Note: the PDK is modified. The flow below ran on ASAP7 with modified .lib files, in which the cells' delays, pin capacitances and power were randomly rescaled. The results are therefore not those of the original ASAP7. The other PDK files (.lef, .gds, wire RC) are unchanged.

File: src/rtl/alu_cmd_sequencer.sv
// Command FIFO and issue sequencer in front of a registered ALU.
// Returns each result with its tag and zero flag over a valid/ready port.
module alu_cmd_sequencer #(
    parameter int W     = 16,
    parameter int DEPTH = 4,
    parameter int TAG_W = 4,
    localparam int AW   = $clog2(DEPTH),
    localparam int LW   = AW + 1
) (
    input  logic             clk,
    input  logic             reset,
    input  logic             in_valid,
    output logic             in_ready,
    input  logic [W-1:0]     in_a,
    input  logic [W-1:0]     in_b,
    input  logic [1:0]       in_op,
    input  logic [TAG_W-1:0] in_tag,
    output logic [W-1:0]     alu_a,
    output logic [W-1:0]     alu_b,
    output logic [1:0]       alu_op,
    input  logic [W-1:0]     alu_y,
    output logic             out_valid,
    input  logic             out_ready,
    output logic [W-1:0]     out_y,
    output logic [TAG_W-1:0] out_tag,
    output logic             out_zero,
    output logic [LW-1:0]    fifo_level
);

    typedef struct packed {
        logic [W-1:0]     a;
        logic [W-1:0]     b;
        logic [1:0]       op;
        logic [TAG_W-1:0] tag;
    } cmd_t;

    typedef enum logic [1:0] {IDLE, EXEC, CAPT, OUT} state_t;

    cmd_t             mem [DEPTH];
    cmd_t             head;
    logic [AW-1:0]    wptr;
    logic [AW-1:0]    rptr;
    logic [TAG_W-1:0] cur_tag;
    state_t           state;
    logic             push;
    logic             pop;
    logic             empty;

    // in_ready ignores a same-cycle pop, so a full FIFO never accepts
    assign empty    = (fifo_level == '0);
    assign in_ready = (fifo_level != LW'(DEPTH));
    assign push     = in_valid && in_ready;
    assign pop      = !empty && (state == IDLE || (state == OUT && out_ready));
    assign head     = mem[rptr];

    always_ff @(posedge clk) begin
        if (push && !reset) begin
            mem[wptr] <= {in_a, in_b, in_op, in_tag};
        end
    end

    always_ff @(posedge clk) begin
        if (reset) begin
            wptr       <= '0;
            rptr       <= '0;
            fifo_level <= '0;
        end else begin
            if (push) wptr <= wptr + 1'b1;
            if (pop)  rptr <= rptr + 1'b1;
            case ({push, pop})
                2'b10:   fifo_level <= fifo_level + 1'b1;
                2'b01:   fifo_level <= fifo_level - 1'b1;
                default: fifo_level <= fifo_level;
            endcase
        end
    end

    always_ff @(posedge clk) begin
        if (reset) begin
            state     <= IDLE;
            alu_a     <= '0;
            alu_b     <= '0;
            alu_op    <= '0;
            cur_tag   <= '0;
            out_valid <= 1'b0;
            out_y     <= '0;
            out_tag   <= '0;
            out_zero  <= 1'b0;
        end else begin
            if (pop) begin
                alu_a   <= head.a;
                alu_b   <= head.b;
                alu_op  <= head.op;
                cur_tag <= head.tag;
            end
            unique case (state)
                IDLE: begin
                    if (!empty) state <= EXEC;
                end
                EXEC: begin
                    state <= CAPT;
                end
                CAPT: begin
                    out_y     <= alu_y;
                    out_tag   <= cur_tag;
                    out_zero  <= (alu_y == '0);
                    out_valid <= 1'b1;
                    state     <= OUT;
                end
                OUT: begin
                    if (out_ready) begin
                        out_valid <= 1'b0;
                        state     <= empty ? IDLE : EXEC;
                    end
                end
            endcase
        end
    end

endmodule

File: config.mk
export PLATFORM = asap7
export DESIGN_NAME = alu_cmd_sequencer
export DESIGN_NICKNAME = d
export VERILOG_FILES = /design/src/rtl/alu_cmd_sequencer.sv
export SDC_FILE = /design/constraint.sdc
export NUM_CORES = 1
export LEC_CHECK = 0
export ABC_AREA = 1
export BUFFER_PORTS_ARGS = -buffer_cell BUFx4_ASAP7_75t_R
export CAP_MARGIN = 30
export CORE_ASPECT_RATIO = 0.5
export CORE_UTILIZATION = 49
export CORNER = TC
export DETAILED_ROUTE_END_ITERATION = 8
export PLACE_DENSITY = 0.7
export SKIP_CTS_REPAIR_TIMING = 1
export SYNTH_ARGS = -nofsm -noshare
export SYNTH_HDL_FRONTEND = slang
export SYNTH_SLANG_ARGS = --single-unit
export TC_NLDM_LIB_FILES = /design/modified/asap7sc7p5t_AO_RVT_TT_nldm_211120.lib /design/modified/asap7sc7p5t_INVBUF_RVT_TT_nldm_220122.lib /design/modified/asap7sc7p5t_OA_RVT_TT_nldm_211120.lib /design/modified/asap7sc7p5t_SIMPLE_RVT_TT_nldm_211120.lib /design/modified/asap7sc7p5t_SEQ_RVT_TT_nldm_220123.lib
File: constraint.sdc
# times in ps, capacitances in fF
create_clock -name clk -period 500 [get_ports clk]
set_input_delay 150 -clock clk [delete_from_list [all_inputs] [get_ports clk]]
set_output_delay 150 -clock clk [all_outputs]
set_load 1 [all_outputs]
File: asap7_excerpts/config.mk
# Some lines of asap7/config.mk
# The design's config.mk overrides what is set with ?=.
export DONT_USE_CELLS          = *x1p*_ASAP7* *xp*_ASAP7*
export DONT_USE_CELLS          += SDF* ICG*
export PLACE_DENSITY ?= 0.60
export MIN_ROUTING_LAYER       ?= M2
export MIN_CLK_ROUTING_LAYER   ?= M4
export MAX_ROUTING_LAYER       ?= M7
File: asap7_excerpts/tech.lef
# Some lines of asap7/lef/asap7_tech_1x_201209.lef
LAYER M1
  TYPE ROUTING ;
  DIRECTION VERTICAL ;
  PITCH 0.036 ;
  WIDTH 0.018 ;
END M1
LAYER M2
  TYPE ROUTING ;
  DIRECTION HORIZONTAL ;
  WIDTH 0.018 ;
  PITCH 0.045 0.036 ;
END M2
LAYER M3
  TYPE ROUTING ;
  DIRECTION VERTICAL ;
  PITCH 0.036 ;
  WIDTH 0.018 ;
END M3
LAYER M4
  TYPE ROUTING ;
  DIRECTION HORIZONTAL ;
  PITCH 0.048 ;
  WIDTH 0.024 ;
END M4
LAYER M5
  TYPE ROUTING ;
  DIRECTION VERTICAL ;
  PITCH 0.048 ;
  WIDTH 0.024 ;
END M5
LAYER M6
  TYPE ROUTING ;
  DIRECTION HORIZONTAL ;
  PITCH 0.064 ;
  WIDTH 0.032 ;
END M6
LAYER M7
  TYPE ROUTING ;
  DIRECTION VERTICAL ;
  PITCH 0.064 ;
  WIDTH 0.032 ;
  TYPE ROUTING ;
  DIRECTION VERTICAL ;
END M7
# Some lines of asap7/lef/asap7sc7p5t_28_R_1x_220121a.lef
SITE asap7sc7p5t
  CLASS CORE ;
  SIZE 0.054 BY 0.270 ;
END asap7sc7p5t
File: asap7_excerpts/setRC.tcl
# Some lines of asap7/setRC.tcl
# Resistance in kohm and capacitance in fF, per um of wire. Final timing uses extracted values instead.
set_layer_rc -layer M2 -resistance 4.62311E-02 -capacitance 1.84542E-01
set_layer_rc -layer M3 -resistance 3.63251E-02 -capacitance 1.53955E-01
set_layer_rc -layer M4 -resistance 2.03083E-02 -capacitance 1.89434E-01
set_layer_rc -layer M5 -resistance 1.93005E-02 -capacitance 1.71593E-01
set_layer_rc -layer M6 -resistance 1.18619E-02 -capacitance 1.76146E-01
set_layer_rc -layer M7 -resistance 1.25311E-02 -capacitance 1.47030E-01
set_wire_rc -signal -resistance 3.23151E-02 -capacitance 1.73323E-01
set_wire_rc -clock -resistance 5.13971E-02 -capacitance 1.44549E-01
File: asap7_excerpts/modified/cells.lib
/* Modified .lib (not the original ASAP7 values) */
/* An excerpt, not the whole library; the values are the modified ones that the flow read. Cells:
   for some kinds of gate, the type with the most instances after synthesis of the first run. It
   also covers part of the worst setup path after synthesis of the first run. Some of that path's
   arcs have their delay table, with only the index points near the path's slews and loads. The
   other tables are samples, cut to their first index points. Units and nominal conditions, the same
   in each file, are given once. Everything else is left out. */
/* /design/modified/asap7sc7p5t_AO_RVT_TT_nldm_211120.lib (modified) */
library (asap7sc7p5t_AO_RVT_TT_nldm_211120) {
  delay_model : table_lookup;
  capacitive_load_unit (1,ff);
  leakage_power_unit : "1pW";
  time_unit : "1ps";
  voltage_unit : "1V";
  input_threshold_pct_fall : 50;
  input_threshold_pct_rise : 50;
  nom_voltage : 0.7;
  output_threshold_pct_fall : 50;
  output_threshold_pct_rise : 50;
  slew_lower_threshold_pct_fall : 10;
  slew_lower_threshold_pct_rise : 10;
  slew_upper_threshold_pct_fall : 90;
  slew_upper_threshold_pct_rise : 90;
  lu_table_template (delay_template_7x7_x1) {
    variable_1 : input_net_transition;
    variable_2 : total_output_net_capacitance;
  }
  cell (AO21x1_ASAP7_75t_R) {
    area : 0.08748;
    leakage_power () {
      value : 89.7864;
    }
    pin (Y) {
      direction : output;
      function : "(A1 * A2) + (B)";
      timing () {
        related_pin : "A1";
        timing_sense : positive_unate;
        timing_type : combinational;
        cell_rise (delay_template_7x7_x1) {
          index_1 ("5, 10, 20");
          index_2 ("0.72, 1.44");
          values ( \
            "17.8382, 21.3394", \
            "19.0235, 22.523", \
            "21.2007, 24.7039" \
          );
        }
      }
    }
    pin (A1) {
      direction : input;
      capacitance : 0.539344;
    }
    pin (A2) {
      direction : input;
      capacitance : 0.552919;
    }
    pin (B) {
      direction : input;
      capacitance : 0.553615;
    }
  }
}
/* /design/modified/asap7sc7p5t_INVBUF_RVT_TT_nldm_220122.lib (modified) */
library (asap7sc7p5t_INVBUF_RVT_TT_nldm_211120) {
  lu_table_template (delay_template_7x7_x1) {
    variable_1 : input_net_transition;
    variable_2 : total_output_net_capacitance;
  }
  cell (BUFx2_ASAP7_75t_R) {
    area : 0.0729;
    leakage_power () {
      value : 130.969;
    }
    pin (Y) {
      direction : output;
      function : "A";
      timing () {
        related_pin : "A";
        timing_sense : positive_unate;
        timing_type : combinational;
        cell_rise (delay_template_7x7_x1) {
          index_1 ("40, 80");
          index_2 ("1.44, 2.88, 5.76");
          values ( \
            "29.5631, 33.2128, 39.7215", \
            "37.4238, 41.1822, 47.7381" \
          );
        }
      }
    }
    pin (A) {
      direction : input;
      capacitance : 0.566336;
    }
  }
  cell (INVx1_ASAP7_75t_R) {
    area : 0.04374;
    leakage_power () {
      value : 42.4618;
    }
    pin (Y) {
      direction : output;
      function : "!A";
      timing () {
        related_pin : "A";
        timing_sense : negative_unate;
        timing_type : combinational;
        cell_rise (delay_template_7x7_x1) {
          index_1 ("5, 10");
          index_2 ("0.72, 1.44, 2.88");
          values ( \
            "7.18344, 10.2349, 16.1985", \
            "9.04733, 12.0805, 18.0054" \
          );
        }
      }
    }
    pin (A) {
      direction : input;
      capacitance : 0.502142;
    }
  }
}
/* /design/modified/asap7sc7p5t_OA_RVT_TT_nldm_211120.lib (modified) */
library (asap7sc7p5t_OA_RVT_TT_nldm_211120) {
  lu_table_template (delay_template_7x7_x1) {
    variable_1 : input_net_transition;
    variable_2 : total_output_net_capacitance;
  }
  power_lut_template (power_template_7x7_x1) {
    variable_1 : input_transition_time;
    variable_2 : total_output_net_capacitance;
  }
  cell (OAI21x1_ASAP7_75t_R) {
    area : 0.11664;
    leakage_power () {
      value : 170.904;
    }
    pin (Y) {
      direction : output;
      function : "(!A1 * !A2) + (!B)";
      timing () {
        related_pin : "A1";
        timing_sense : negative_unate;
        timing_type : combinational;
        cell_rise (delay_template_7x7_x1) {
          index_1 ("5, 10");
          index_2 ("0.72, 1.44");
          values ( \
            "11.0548, 14.1041", \
            "12.678, 15.7579" \
          );
        }
      }
      internal_power () {
        related_pin : "B";
        when : "(!A1 * A2)";
        rise_power (power_template_7x7_x1) {
          index_1 ("5, 10, 20");
          index_2 ("0.72, 1.44");
          values ( \
            "0.397819, 0.402092", \
            "0.386231, 0.393969", \
            "0.381195, 0.383457" \
          );
        }
      }
    }
    pin (A1) {
      direction : input;
      capacitance : 0.812052;
    }
    pin (A2) {
      direction : input;
      capacitance : 0.695323;
    }
    pin (B) {
      direction : input;
      capacitance : 0.913004;
    }
  }
}
/* /design/modified/asap7sc7p5t_SIMPLE_RVT_TT_nldm_211120.lib (modified) */
library (asap7sc7p5t_SIMPLE_RVT_TT_nldm_211120) {
  lu_table_template (delay_template_7x7_x1) {
    variable_1 : input_net_transition;
    variable_2 : total_output_net_capacitance;
  }
  power_lut_template (power_template_7x7_x1) {
    variable_1 : input_transition_time;
    variable_2 : total_output_net_capacitance;
  }
  cell (AND2x2_ASAP7_75t_R) {
    area : 0.08748;
    leakage_power () {
      value : 166.262;
    }
    pin (Y) {
      direction : output;
      function : "(A * B)";
      timing () {
        related_pin : "A";
        timing_sense : positive_unate;
        timing_type : combinational;
        cell_rise (delay_template_7x7_x1) {
          index_1 ("5, 10");
          index_2 ("1.44, 2.88");
          values ( \
            "25.1156, 29.7469", \
            "26.6812, 31.2986" \
          );
        }
      }
    }
    pin (A) {
      direction : input;
      capacitance : 0.367328;
    }
    pin (B) {
      direction : input;
      capacitance : 0.400005;
    }
  }
  cell (NAND2x1_ASAP7_75t_R) {
    area : 0.08748;
    leakage_power () {
      value : 85.7614;
    }
    pin (Y) {
      direction : output;
      function : "(!A) + (!B)";
      timing () {
        related_pin : "B";
        timing_sense : negative_unate;
        timing_type : combinational;
        cell_rise (delay_template_7x7_x1) {
          index_1 ("10, 20");
          index_2 ("5.76, 11.52, 23.04");
          values ( \
            "33.9573, 59.2648, 109.673", \
            "37.9069, 63.3663, 113.741" \
          );
        }
      }
      internal_power () {
        related_pin : "B";
        rise_power (power_template_7x7_x1) {
          index_1 ("5, 10");
          index_2 ("0.72, 1.44");
          values ( \
            "0.354828, 0.368943", \
            "0.340869, 0.351927" \
          );
        }
      }
    }
    pin (A) {
      direction : input;
      capacitance : 0.990183;
    }
    pin (B) {
      direction : input;
      capacitance : 0.990331;
    }
  }
  cell (NOR2x1_ASAP7_75t_R) {
    area : 0.08748;
    leakage_power () {
      value : 101.758;
    }
    pin (Y) {
      direction : output;
      function : "(!A * !B)";
      timing () {
        related_pin : "B";
        timing_sense : negative_unate;
        timing_type : combinational;
        cell_rise (delay_template_7x7_x1) {
          index_1 ("20, 40, 80");
          index_2 ("0.72, 1.44");
          values ( \
            "8.59453, 11.0776", \
            "10.9729, 14.2897", \
            "13.9302, 18.4506" \
          );
        }
      }
    }
    pin (A) {
      direction : input;
      capacitance : 0.991346;
    }
    pin (B) {
      direction : input;
      capacitance : 1.00701;
    }
  }
  cell (NOR3x1_ASAP7_75t_R) {
    area : 0.16038;
    pin (Y) {
      direction : output;
      function : "(!A * !B * !C)";
      timing () {
        related_pin : "A";
        timing_sense : negative_unate;
        timing_type : combinational;
        cell_rise (delay_template_7x7_x1) {
          index_1 ("10, 20, 40");
          index_2 ("0.72, 1.44");
          values ( \
            "7.35707, 9.50649", \
            "9.03483, 11.5067", \
            "11.289, 14.3599" \
          );
        }
      }
      timing () {
        related_pin : "C";
        timing_sense : negative_unate;
        timing_type : combinational;
        cell_rise (delay_template_7x7_x1) {
          index_1 ("5, 10, 20");
          index_2 ("2.88, 5.76");
          values ( \
            "14.4488, 22.3878", \
            "15.492, 23.4472", \
            "17.1951, 25.1738" \
          );
        }
      }
    }
    pin (A) {
      direction : input;
      capacitance : 1.30268;
    }
    pin (B) {
      direction : input;
      capacitance : 1.26543;
    }
    pin (C) {
      direction : input;
      capacitance : 1.22285;
    }
  }
  cell (OR3x1_ASAP7_75t_R) {
    area : 0.08748;
    leakage_power () {
      value : 65.1991;
    }
    pin (Y) {
      direction : output;
      function : "(A) + (B) + (C)";
      timing () {
        related_pin : "A";
        timing_sense : positive_unate;
        timing_type : combinational;
        cell_rise (delay_template_7x7_x1) {
          index_1 ("5, 10");
          index_2 ("0.72, 1.44, 2.88");
          values ( \
            "9.71243, 11.9464, 16.1919", \
            "10.9357, 13.1655, 17.4177" \
          );
        }
      }
    }
    pin (A) {
      direction : input;
      capacitance : 0.496868;
    }
    pin (B) {
      direction : input;
      capacitance : 0.464572;
    }
    pin (C) {
      direction : input;
      capacitance : 0.464812;
    }
  }
  cell (XOR2x2_ASAP7_75t_R) {
    area : 0.16038;
    leakage_power () {
      value : 153.149;
    }
    pin (Y) {
      direction : output;
      function : "(A * !B) + (!A * B)";
      timing () {
        related_pin : "A";
        timing_sense : positive_unate;
        timing_type : combinational;
        when : "!B";
        cell_rise (delay_template_7x7_x1) {
          index_1 ("5, 10");
          index_2 ("1.44, 2.88, 5.76");
          values ( \
            "18.3659, 21.4806, 26.8188", \
            "19.3276, 22.4403, 27.7784" \
          );
        }
      }
    }
    pin (A) {
      direction : input;
      capacitance : 0.884004;
    }
    pin (B) {
      direction : input;
      capacitance : 0.93315;
    }
  }
}
/* /design/modified/asap7sc7p5t_SEQ_RVT_TT_nldm_220123.lib (modified) */
library (asap7sc7p5t_SEQ_RVT_TT_nldm_220123) {
  lu_table_template (delay_template_7x7) {
    variable_1 : input_net_transition;
    variable_2 : total_output_net_capacitance;
  }
  power_lut_template (passive_power_template_7x1) {
    variable_1 : input_transition_time;
  }
  cell (DFFHQNx1_ASAP7_75t_R) {
    area : 0.2916;
    leakage_power () {
      value : 190.682;
    }
    pin (QN) {
      direction : output;
      function : "IQN";
      timing () {
        related_pin : "CLK";
        timing_sense : non_unate;
        timing_type : rising_edge;
        cell_rise (delay_template_7x7) {
          index_1 ("5, 10");
          index_2 ("0.72, 1.44");
          values ( \
            "54.8562, 60.5574", \
            "56.8752, 62.5829" \
          );
        }
      }
    }
    pin (CLK) {
      direction : input;
      capacitance : 0.450999;
      internal_power () {
        when : "(!D * !QN)";
        fall_power (passive_power_template_7x1) {
          index_1 ("5, 10, 20");
          values ( \
            "0.619744, 0.616037, 0.609666" \
          );
        }
      }
    }
    pin (D) {
      direction : input;
      capacitance : 0.530881;
    }
    ff (IQN,IQNN) {
      clocked_on : "CLK";
      next_state : "!D";
    }
  }
}
The following results are with the modified .lib, not the original.
== Yosys cells after proc, flatten, opt, wreduce, memory -nomap -nowiden ==
Memories as Yosys holds them, arrays and structs flattened. A register that Yosys moved wholly into a read port is not among the register bits.
Index checks and enable logic that the tools add are counted.

* Bits in registers: 31
* Bits in writable memories: 152
* Bits of input ports: 58
* Output and inout bits: 60
* Logic and storage cells: 44
* Memories: 1

* $add $sub $neg: 4
* Equal/unequal tests: 8
* Multiplexer cells: 9
* Reduce and logical (&&, ||, !) cells: 14

{| class="wikitable"
|+ Memory list
! name !! depth !! bits a word !! read ports !! clocked after Yosys merged registers in !! wr ports !! RTL line !! RTL
|-
| mem || 4 || 38 || 1 || 1 || 1 || 39 || <nowiki>cmd_t mem [DEPTH];</nowiki>
|}

{| class="wikitable"
|+ Operators by type and width
! kind !! count
|-
| zero test 16 bit || 1
|-
| one-hot mux 2 bit (4 select lines) || 1
|-
| equality test 2 bit, second input constant || 3
|-
| one-hot mux 3 bit (2 select lines) || 1
|-
| adder 2 x 1 -> 2 bit, second input constant || 2
|-
| equality test 2 x 1 -> 1 bit, second input constant || 2
|-
| logical AND 1 bit || 4
|-
| two-way mux 1 bit || 4
|-
| two-way mux 2 bit || 2
|-
| != test 2 bit, second input constant || 2
|-
| AND reduction 2 bit || 2
|-
| nonzero test 2 bit || 2
|-
| adder 3 x 1 -> 3 bit, second input constant || 1
|-
| zero test 3 bit || 1
|-
| != test 3 bit, second input constant || 1
|-
| subtractor 3 x 1 -> 3 bit, second input constant || 1
|-
| zero test 1 bit || 2
|-
| zero test 2 bit || 1
|-
| one-hot mux 1 bit (2 select lines) || 1
|-
| logical OR 1 bit || 1
|}

== Longest topological paths before layout ==
Gate-level depths: netlist of the first run.

* Depth in word-level cells: 6
* Mapped depth: 9
* Gate-level depth less buffers: 7

== Least setup slack after synthesis of the first run ==
OpenSTA, ideal clock, no wires.

* Kind: in2reg
* Start: input port out_ready
* End: register fifo_level[2]
* Setup time: 23.9 ps
* Arrival time: 304.2 ps
* Data required time: 476.1 ps
* Setup slack: 171.9 ps
* Stages: 8
* Path buffers: 1
* Cell sequence: NOR3x1 > NOR2x1 > NAND2x1 > BUFx2 > NOR3x1 > NOR2x1 > NOR2x1 > NOR3x1

* Word-level cells in the longest chain between the ends: 5
* Elaborated cells between the ends (all ways): 7
* Classes of those cells: eq/ne: 2; mux: 1; reduce/logical: 4

{| class="wikitable"
|+ Ends and longest elaborated chain
! element !! RTL line !! RTL
|-
| from (decl) || 23 || <nowiki>input logic out_ready,</nowiki>
|-
| logical AND 1 bit (*) || 53 || <nowiki>assign pop = !empty && (state == IDLE || (state == OUT && out_ready));</nowiki>
|-
| logical OR 1 bit (*) || 53 ||
|-
| logical AND 1 bit (*) || 53 ||
|-
| equality test 2 x 1 -> 1 bit / equality test 2 bit (equally long branches) || 70 || <nowiki>case ({push, pop})</nowiki>
|-
| one-hot mux 3 bit (2 select lines) / nonzero test 2 bit (equally long branches) || n/a ||
|-
| to (signal assigned) || 71 || <nowiki>2'b10: fifo_level <= fifo_level + 1'b1;</nowiki>
|-
| to (signal assigned) || 72 || <nowiki>2'b01: fifo_level <= fifo_level - 1'b1;</nowiki>
|-
| to (signal assigned) || 73 || <nowiki>default: fifo_level <= fifo_level;</nowiki>
|-
| to (decl) || 27 || <nowiki>output logic [LW-1:0] fifo_level</nowiki>
|}

Every way passes the cells marked *; elsewhere a longest branch is shown, timed or not.
A chain may end at the register's enable or synchronous reset.

== Worst setup path in the final report of the first run ==
* Start: register fifo_level[0]
* End: output port in_ready

* Word-level cells in the longest chain between the ends: 1

{| class="wikitable"
|+ Ends and longest elaborated chain
! element !! RTL line !! RTL
|-
| != test 3 bit || 51 || <nowiki>assign in_ready = (fifo_level != LW'(DEPTH));</nowiki>
|-
| to (decl) || 13 || <nowiki>output logic in_ready,</nowiki>
|}

Every way passes these cells.

== Use of the excerpt's cells after synthesis of the first run ==
{| class="wikitable"
|+ Cells by type
! cell type !! count !! total area (sq um)
|-
| DFFHQNx1 || 221 || 64.444
|-
| OAI21x1 || 170 || 19.829
|-
| NAND2x1 || 163 || 14.259
|-
| AO21x1 || 141 || 12.335
|-
| INVx1 || 109 || 4.768
|-
| NOR2x1 || 104 || 9.098
|-
| BUFx2 || 63 || 4.593
|-
| AND2x2 || 20 || 1.750
|-
| NOR3x1 || 10 || 1.604
|-
| OR3x1 || 7 || 0.612
|-
| XOR2x2 || 2 || 0.321
|-
| types not in the excerpt (13) || 122 || 14.274
|-
| total || 1132 || 147.885
|}

== Slew, load and delay along the worst setup path after synthesis of the first run ==
OpenSTA, ideal clock, no wires.

* Kind: in2reg
* Input arrival: 150.0 ps

{| class="wikitable"
|+ Arc by arc
! cell type !! pins !! transitions !! slew at the input (ps) !! output load (fF) !! arc delay (ps) !! arrival at the output (ps)
|-
| NOR3x1 || C -> Y || fall -> rise || 0.0 || 3.12 || 14.1 || 164.1
|-
| NOR2x1 || A -> Y || rise -> fall || 28.6 || 2.53 || 16.0 || 180.1
|-
| NAND2x1 || B -> Y || fall -> rise || 18.1 || 5.98 || 38.1 || 218.2
|-
| BUFx2 || A -> Y || rise -> rise || 65.7 || 5.65 || 44.6 || 262.8
|-
| NOR3x1 || A -> Y || rise -> fall || 31.8 || 2.30 || 15.8 || 278.6
|-
| NOR2x1 || B -> Y || fall -> rise || 20.7 || 1.01 || 9.7 || 288.3
|-
| NOR2x1 || B -> Y || rise -> fall || 11.6 || 1.30 || 8.1 || 296.4
|-
| NOR3x1 || A -> Y || fall -> rise || 16.5 || 0.53 || 7.8 || 304.2
|}

* Arrival time: 304.2 ps
* Data required time: 476.1 ps
* Setup slack: 171.9 ps

The following results are with the modified .lib, not the original.
==> results of run 1 <==
-- cells by family (layout without fill, tap and decap cells) --
| family | Yosys count | after routing | synth area share (%) |
|---|---|---|---|
| DFF | 221 | 221 | 43.6 |
| AOI/OAI and AO/OA | 387 | 387 | 27.5 |
| xor gates and xnor gates | 2 | 2 | 0.217 |
| buffers and inverters | 204 | 267 | 8.80 |
| and+or+nand+nor | 318 | 318 | 19.9 |
-- metal layers --
layer,up-vias,global-route usage (%),routed length (um)
M7,-,0,0
M6,0,0,0
M5,0,1.73,79
M4,99,1.83,192
M3,387,16.6,1220
M2,5091,19.9,1080
M1,3725,-,-
-- power groups by stage --
stage / combinational (uW) / clock (uW) / sequential (uW)
finish: 1100 / 436 / 1160
CTS: 1110 / 442 / 1160
floorplan: 943 / 0 / 1170
global route: 1160 / 455 / 1170
global placement: 1100 / 0 / 1180
detailed placement: 1110 / 0 / 1190
-- placed cells by master (no fill, tap or decap) --
cell | synthesis | routed
NAND2x2_ASAP7_75t_R | 5 | 5
XOR2x2_ASAP7_75t_R | 2 | 2
DFFHQNx2_ASAP7_75t_R | 0 | 1
BUFx16f_ASAP7_75t_R | 0 | 10
AO21x1_ASAP7_75t_R | 141 | 141
INVx3_ASAP7_75t_R | 1 | 1
NAND2x1_ASAP7_75t_R | 163 | 163
BUFx4_ASAP7_75t_R | 0 | 117
INVx2_ASAP7_75t_R | 4 | 6
AND3x1_ASAP7_75t_R | 3 | 3
INVx4_ASAP7_75t_R | 0 | 1
OA21x2_ASAP7_75t_R | 29 | 29
BUFx8_ASAP7_75t_R | 0 | 4
NOR3x1_ASAP7_75t_R | 10 | 10
OR3x1_ASAP7_75t_R | 7 | 7
OA211x2_ASAP7_75t_R | 1 | 1
BUFx10_ASAP7_75t_R | 0 | 2
AOI21x1_ASAP7_75t_R | 46 | 46
OAI21x1_ASAP7_75t_R | 170 | 170
INVx1_ASAP7_75t_R | 109 | 109
DFFHQNx1_ASAP7_75t_R | 221 | 219
DFFHQNx3_ASAP7_75t_R | 0 | 1
BUFx3_ASAP7_75t_R | 19 | 10
AND2x2_ASAP7_75t_R | 20 | 20
OR4x1_ASAP7_75t_R | 3 | 3
NOR2x1_ASAP7_75t_R | 104 | 104
CKINVDCx9p33_ASAP7_75t_R | 0 | 1
BUFx6f_ASAP7_75t_R | 1 | 6
NOR3x2_ASAP7_75t_R | 3 | 3
-- area by class of cell --
cell class	count	area, um^2
Multi-Input combinational cell	707	70.4
Tap cell	90	2.62
Clock buffer	15	4.11
Timing Repair Buffer	134	13.9
Inverter	114	5.10
Sequential cell	221	64.5
Clock inverter	4	0.583
Fill cell	1555	137
-- state kept, by name, indices dropped and copies added, names as in the netlist, 2 cells and up --
signal      count
cur_tag         4
alu_op          2
out_tag         4
out_y          16
alu_b          16
fifo_level      3
alu_a          16
rptr            2
mem           152
state           2
wptr            2
-- per-stage QoR --
step | util, % | hold slack (ps) | cell area (um^2)
floorplan | - | 54.0 | 148
global placement | 52.6 | 55.3 | 157
detailed placement | 52.6 | 55.8 | 157
CTS | 54.1 | 55.7 | 161
global route | 54.1 | 55.2 | 161
finish | 54.1 | 55.0 | 161
-- worst register-to-register path: cells and delay by family (launching register included) --
kind	cells	stage delay [ps]
buffers and inverters	2	62
flip-flops	1	78
AO/OA/AOI/OAI	2	63
AND/OR/NAND/NOR	4	134
-- worst paths after layout --
path	end	slack, ps	cells after the start
max reg2reg	mem[0][11]	151	8
min reg2reg	mem[1][14]	55	1
min	mem[1][14]	55	1
max	in_ready	106	4
-- cell usage after synthesis --
cell type             instances  area (um^2)
INVx2_ASAP7_75t_R             4        0.233
OR3x1_ASAP7_75t_R             7        0.612
INVx3_ASAP7_75t_R             1       0.0729
BUFx3_ASAP7_75t_R            19         1.66
OR4x1_ASAP7_75t_R             3        0.306
AND3x1_ASAP7_75t_R            3        0.262
OA21x2_ASAP7_75t_R           29         2.96
NAND2x2_ASAP7_75t_R           5        0.729
AO21x1_ASAP7_75t_R          141         12.3
XOR2x2_ASAP7_75t_R            2        0.321
BUFx6f_ASAP7_75t_R            1        0.146
AOI21x1_ASAP7_75t_R          46         5.37
BUFx2_ASAP7_75t_R            63         4.59
AND2x2_ASAP7_75t_R           20         1.75
NOR2x1_ASAP7_75t_R          104         9.10
DFFHQNx1_ASAP7_75t_R        221         64.4
NOR3x1_ASAP7_75t_R           10         1.60
OA211x2_ASAP7_75t_R           1        0.117
OAI21x1_ASAP7_75t_R         170         19.8
INVx1_ASAP7_75t_R           109         4.77
NOR3x2_ASAP7_75t_R            3        0.875
BUFx12f_ASAP7_75t_R           5         1.31
BUFx4f_ASAP7_75t_R            2        0.233
NAND2x1_ASAP7_75t_R         163         14.3
==> results.ini, run 1 <==
[status]
status = complete, no violations

[timing]
tightestPinTransition_ps = 175
worst_slack_ps = 106
finalSetupTns_ps = 0
finalSetupViolCount = 0
achievable-frequency_mhz = 2540
rsz_0062_raised_after_global_routing = no
final_period_utilization_pct = 78.9
report.final.hold_viol_count = 0
finalWorstPathRequiredPeriod_ps = 394
report.final.slew_viol_count = 0
final.setup_skew_ps = 8.22
max-slew-margin-rel_pct = 45.4

[power_and_ir_drop]
internal_power_uw = 1900
p_sw_share_pct = 29.4
design_power_total_uw = 2700
total_leakage_power_uw = 0.132
share_of_total_power_in_the_clock_network_pct = 16.2
p_seq_share_pct = 43.0
net-switching-power_uw = 792
comb_power_share_pct = 40.8
power_per_unit_of_standard_cell_area_mw_per_mm2 = 16700
vdd_ir_drop_max_uv = 4910

[critical_path]
crit_arrival_ps = 244
timing.rr.start = fifo_level[1]
cpMaxStageDelayCell = DFFHQNx1_ASAP7_75t_R
worst_setup_path_end_kind = output pin
cp.required_ps = 350
maximum_fanout_count_along_the_critical_path = 5
critical_path_buf_inv_count = 2
crit_path_start = fifo_level[0]
timing.critical_path.cells = NAND2x2, NOR2x1, INVx1, BUFx4
setup_crit_start_kind = flop
critPathMaxStageDelay_ps = 76
top_delay_family_on_crit_path = flip-flops
critical_path_class = reg -> out

[run]
max_capacitance_violation_total = 0

[route]
total_number_of_vias = 9302
postRouteWirelength_um = 2570
drt-vias-per-instance = 7.24
final_antenna_net_count = 0
drt-wirelength-per-cell_um = 2.00
firstDrtPassIters = 3
drt_first_iter_violations = 115
post-route-drc-count = 0

[floorplan]
initial_utilization_pct = 49.6
boundaryPins = 118
floorplan.rows = 45
fp.dieW_um = 26.6
die-area_um2 = 379
dieHeight_um = 14.3
placeableCoreArea_um2 = 298

[yosys]
ys_types = 24
ff_latch_count_synth = 221
synth_area_um2 = 148
syn_inst = 1132
syn-mean-instance-area_um2 = 0.131
synth_fp_nets = 1190
ys_seq_area_share_pct = 43.6
yosys_warnings = 1

[cells_and_area]
area_delta_synth_final_pct = 9.02
final_nets = 1248
finalNonFillerCells = 1285
share_of_layout_cells_above_drive_strength_1_pct = 18.4
num_antenna_cells = 0

[clocking]
numCtsBuffers = 12
tritoncts = done
cts_root_buf = BUFx8_ASAP7_75t_R
cts.clk_slew.worst_paths_ps = 21
clock_tree.buffer_depth = 3
cts_htree_levels = 1
clock_sinks = 221
clk-insertion-delay-late_ps = 87

[global_routing]
grt_util_all_layers_pct = 8.26
grt_pass1_wl_um = 4180
grt_max_degree = 90
grt_remaining_overflow = 0
first_global_vias = 8689

[placed_design]
port_buffers = 117
place.detailed.hpwl_um = 1760
place_inst = 1266
final_weighted_congestion_of_routability_driven_global_placement = 0.543
place_worst_setup_slack_ps = 98.7

[hold_path]
worst_hold_startpoint = mem[1][14]
hold_class = reg -> reg

(Power assumes the default switching activity.)
==> inputs of run 2 (changes only) <==
==> constraint.sdc (replaced) <==
# times in ps, capacitances in fF
create_clock -name clk -period 390 [get_ports clk]
set_input_delay 117 -clock clk [delete_from_list [all_inputs] [get_ports clk]]
set_output_delay 117 -clock clk [all_outputs]
set_load 1 [all_outputs]
The following results are with the modified .lib, not the original.
==> run 2 against run 1 <==
Clock power up 29%. Sequential share of layout area decreased by 0.36 points. Wire length grew 0.70%. Clock skew shrank 1.0 ps. Combinational power is 29% higher. Register-to-register slack lost 84 ps. Final cell count increased by 0.86%. Sequential power up 28%. Global-route usage is 0.081 points higher. Hold slack better by 0.39 ps. Design area is 0.91% higher.
==> results.ini, run 2 (synthesized netlist as in run 1, its figures left out) <==
[status]
status = complete, no violations  ; unchanged

[critical_path]
timing.rr.end = mem[2][24]  ; was mem[0][11]
maximum_fanout_count_along_the_critical_path = 51  ; was 5
cpMaxStageDelayCell = INVx1_ASAP7_75t_R  ; was DFFHQNx1_ASAP7_75t_R
setup_crit_start_kind = input port  ; was flop
reg2reg_depth = 8  ; unchanged
crit_path_start = reset  ; was fifo_level[0]
rrSetupSlack_ps = 67  ; was 151 ps
timing.critical_path.cells = BUFx4, BUFx10, INVx1, OA211x2  ; was NAND2x2, NOR2x1, INVx1, BUFx4
cp.required_ps = 465  ; was 350 ps
timing.rr.start = fifo_level[1]  ; unchanged
top_delay_family_on_crit_path = buffers and inverters  ; was flip-flops
critical_path_buf_inv_count = 3  ; was 2
critPathMaxStageDelay_ps = 107  ; was 76 ps
critical_path_depth = 4  ; unchanged
crit_arrival_ps = 453  ; was 244 ps
worst_setup_path_end_kind = flop  ; was output pin
cp_endpoint = out_y[3]  ; was in_ready
critical_path_class = in -> reg  ; was reg -> out

[route]
firstDrtPassIters = 3  ; unchanged
total_number_of_vias = 9276  ; was 9302
drt_first_iter_violations = 110  ; was 115
m3_length_um = 1210  ; was 1220 um
final_antenna_net_count = 0  ; unchanged
drt-wirelength-per-cell_um = 2.00  ; about the same
postRouteWirelength_um = 2590  ; was 2570 um
wl_m2_um = 1090  ; was 1080 um
drt-vias-per-instance = 7.16  ; was 7.24
post-route-drc-count = 0  ; unchanged
m4_wirelength_um = 196  ; was 192 um

[global_routing]
first_global_vias = 8754  ; was 8689
grt_remaining_overflow = 0  ; unchanged
grt_pass1_wl_um = 4220  ; was 4180 um
grt_max_degree = 61  ; was 90
grt_util_all_layers_pct = 8.34  ; was 8.26%

[hold_path]
hold_class = reg -> reg  ; unchanged
worst_hold_startpoint = mem[1][8]  ; was mem[1][14]

[timing]
report.final.hold_viol_count = 0  ; unchanged
finalSetupViolCount = 0  ; unchanged
tightestPinTransition_ps = 248  ; was 175 ps
report.final.slew_viol_count = 0  ; unchanged
final_period_utilization_pct = 96.9
achievable-frequency_mhz = 2650
finalSetupTns_ps = 0  ; unchanged
max-slew-margin-rel_pct = 22.6  ; was 45.4%
worst_slack_ps = 12.0  ; was 106 ps
finalWorstPathRequiredPeriod_ps = 378
final.setup_skew_ps = 7.19  ; was 8.22 ps
rsz_0062_raised_after_global_routing = no  ; unchanged

[power_and_ir_drop]
power_per_unit_of_standard_cell_area_mw_per_mm2 = 21300  ; was 16700 mW/mm^2
total_leakage_power_uw = 0.136  ; was 0.132 uW
vdd_ir_drop_max_uv = 6370  ; was 4910 uV

[clocking]
clock_sinks = 221  ; unchanged
clock_tree.buffer_depth = 3  ; unchanged
cts.clk_slew.worst_paths_ps = 18  ; was 21 ps
cts_htree_levels = 1  ; unchanged
clk-insertion-delay-late_ps = 86  ; was 87 ps
numCtsBuffers = 12  ; unchanged
cts_root_buf = BUFx8_ASAP7_75t_R  ; unchanged
tritoncts = done  ; unchanged

[floorplan]
die-area_um2 = 379  ; unchanged
floorplan.rows = 45  ; unchanged
dieHeight_um = 14.3  ; unchanged
fp.dieW_um = 26.6  ; unchanged
placeableCoreArea_um2 = 298  ; unchanged
initial_utilization_pct = 49.6  ; unchanged
boundaryPins = 118  ; unchanged

[placed_design]
place.detailed.hpwl_um = 1800  ; was 1760 um
port_buffers = 117  ; unchanged
final_weighted_congestion_of_routability_driven_global_placement = 0.552  ; was 0.543
place_worst_setup_slack_ps = 37.8  ; was 98.7 ps

[cells_and_area]
final_nets = 1258  ; was 1248
top_register = mem  ; unchanged
final_common_cell = DFFHQNx1_ASAP7_75t_R  ; unchanged
area_delta_synth_final_pct = 10.0  ; was 9.02%
share_of_layout_cells_above_drive_strength_1_pct = 19.1  ; was 18.4%
num_antenna_cells = 0  ; unchanged
flip_flop_count_of_the_largest_register_all_copies_and_words_added = 152  ; unchanged
final_cell_mix = DFFHQNx1_ASAP7_75t_R, OAI21x1_ASAP7_75t_R, NAND2x1_ASAP7_75t_R, AO21x1_ASAP7_75t_R, BUFx4_ASAP7_75t_R  ; unchanged

[run]
max_capacitance_violation_total = 0  ; unchanged

run 2: per-layer routing:
layer / vias to the layer above / part of all wire [%] / global-route usage [%]
M1: 3746 / - / -
M2: 5067 / 42 / 20.3
M3: 368 / 47 / 16.3
M4: 95 / 7.6 / 2.05
M5: 0 / 3.5 / 1.90
M6: 0 / 0 / 0
M7: - / 0 / 0
run 2: per-stage QoR:
stage	instance area [um^2]	utilization (%)	total power, uW	instances	hold slack [ps]
after floorplan	148	-	2710	1132	54.0
after global placement	158	53.1	2930	1276	55.2
after detailed placement	158	53.1	2950	1276	55.9
after CTS	163	54.6	3490	1296	55.9
after global routing	163	54.6	3590	1296	55.7
final	163	54.6	3470	1296	55.4
run 2: final cells by class:
class / instances / area (um^2)
Clock inverter: 4 / 0.219
Sequential cell: 221 / 64.5
Multi-Input combinational cell: 707 / 70.4
Inverter: 114 / 5.10
Clock buffer: 16 / 4.26
Timing Repair Buffer: 144 / 15.6
Fill cell: 1539 / 135
Tap cell: 90 / 2.62
run 2: where the power goes:
part | switching, uW | internal (uW)
Sequential | 170 | 1320
Clock | 217 | 344
Combinational | 626 | 796
run 2: worst min-delay path by stage:
stage                             to  slack, ps  cells after the start
after floorplan            mem[1][1]         54                      1
after global placement    mem[1][33]         55                      1
after detailed placement  mem[1][26]         56                      1
after CTS                  mem[1][2]         56                      1
after global routing       out_y[13]         56                      3
final                      mem[1][8]         55                      1
run 2: worst reg2reg max path, stage delays in order (launching register included):
cell	delay, ps
DFFHQNx1_ASAP7_75t_R	76
NAND2x2_ASAP7_75t_R	27
OAI21x1_ASAP7_75t_R	47
NOR2x1_ASAP7_75t_R	21
INVx3_ASAP7_75t_R	21
NOR3x2_ASAP7_75t_R	30
BUFx6f_ASAP7_75t_R	57
NAND2x1_ASAP7_75t_R	23
OAI21x1_ASAP7_75t_R	14
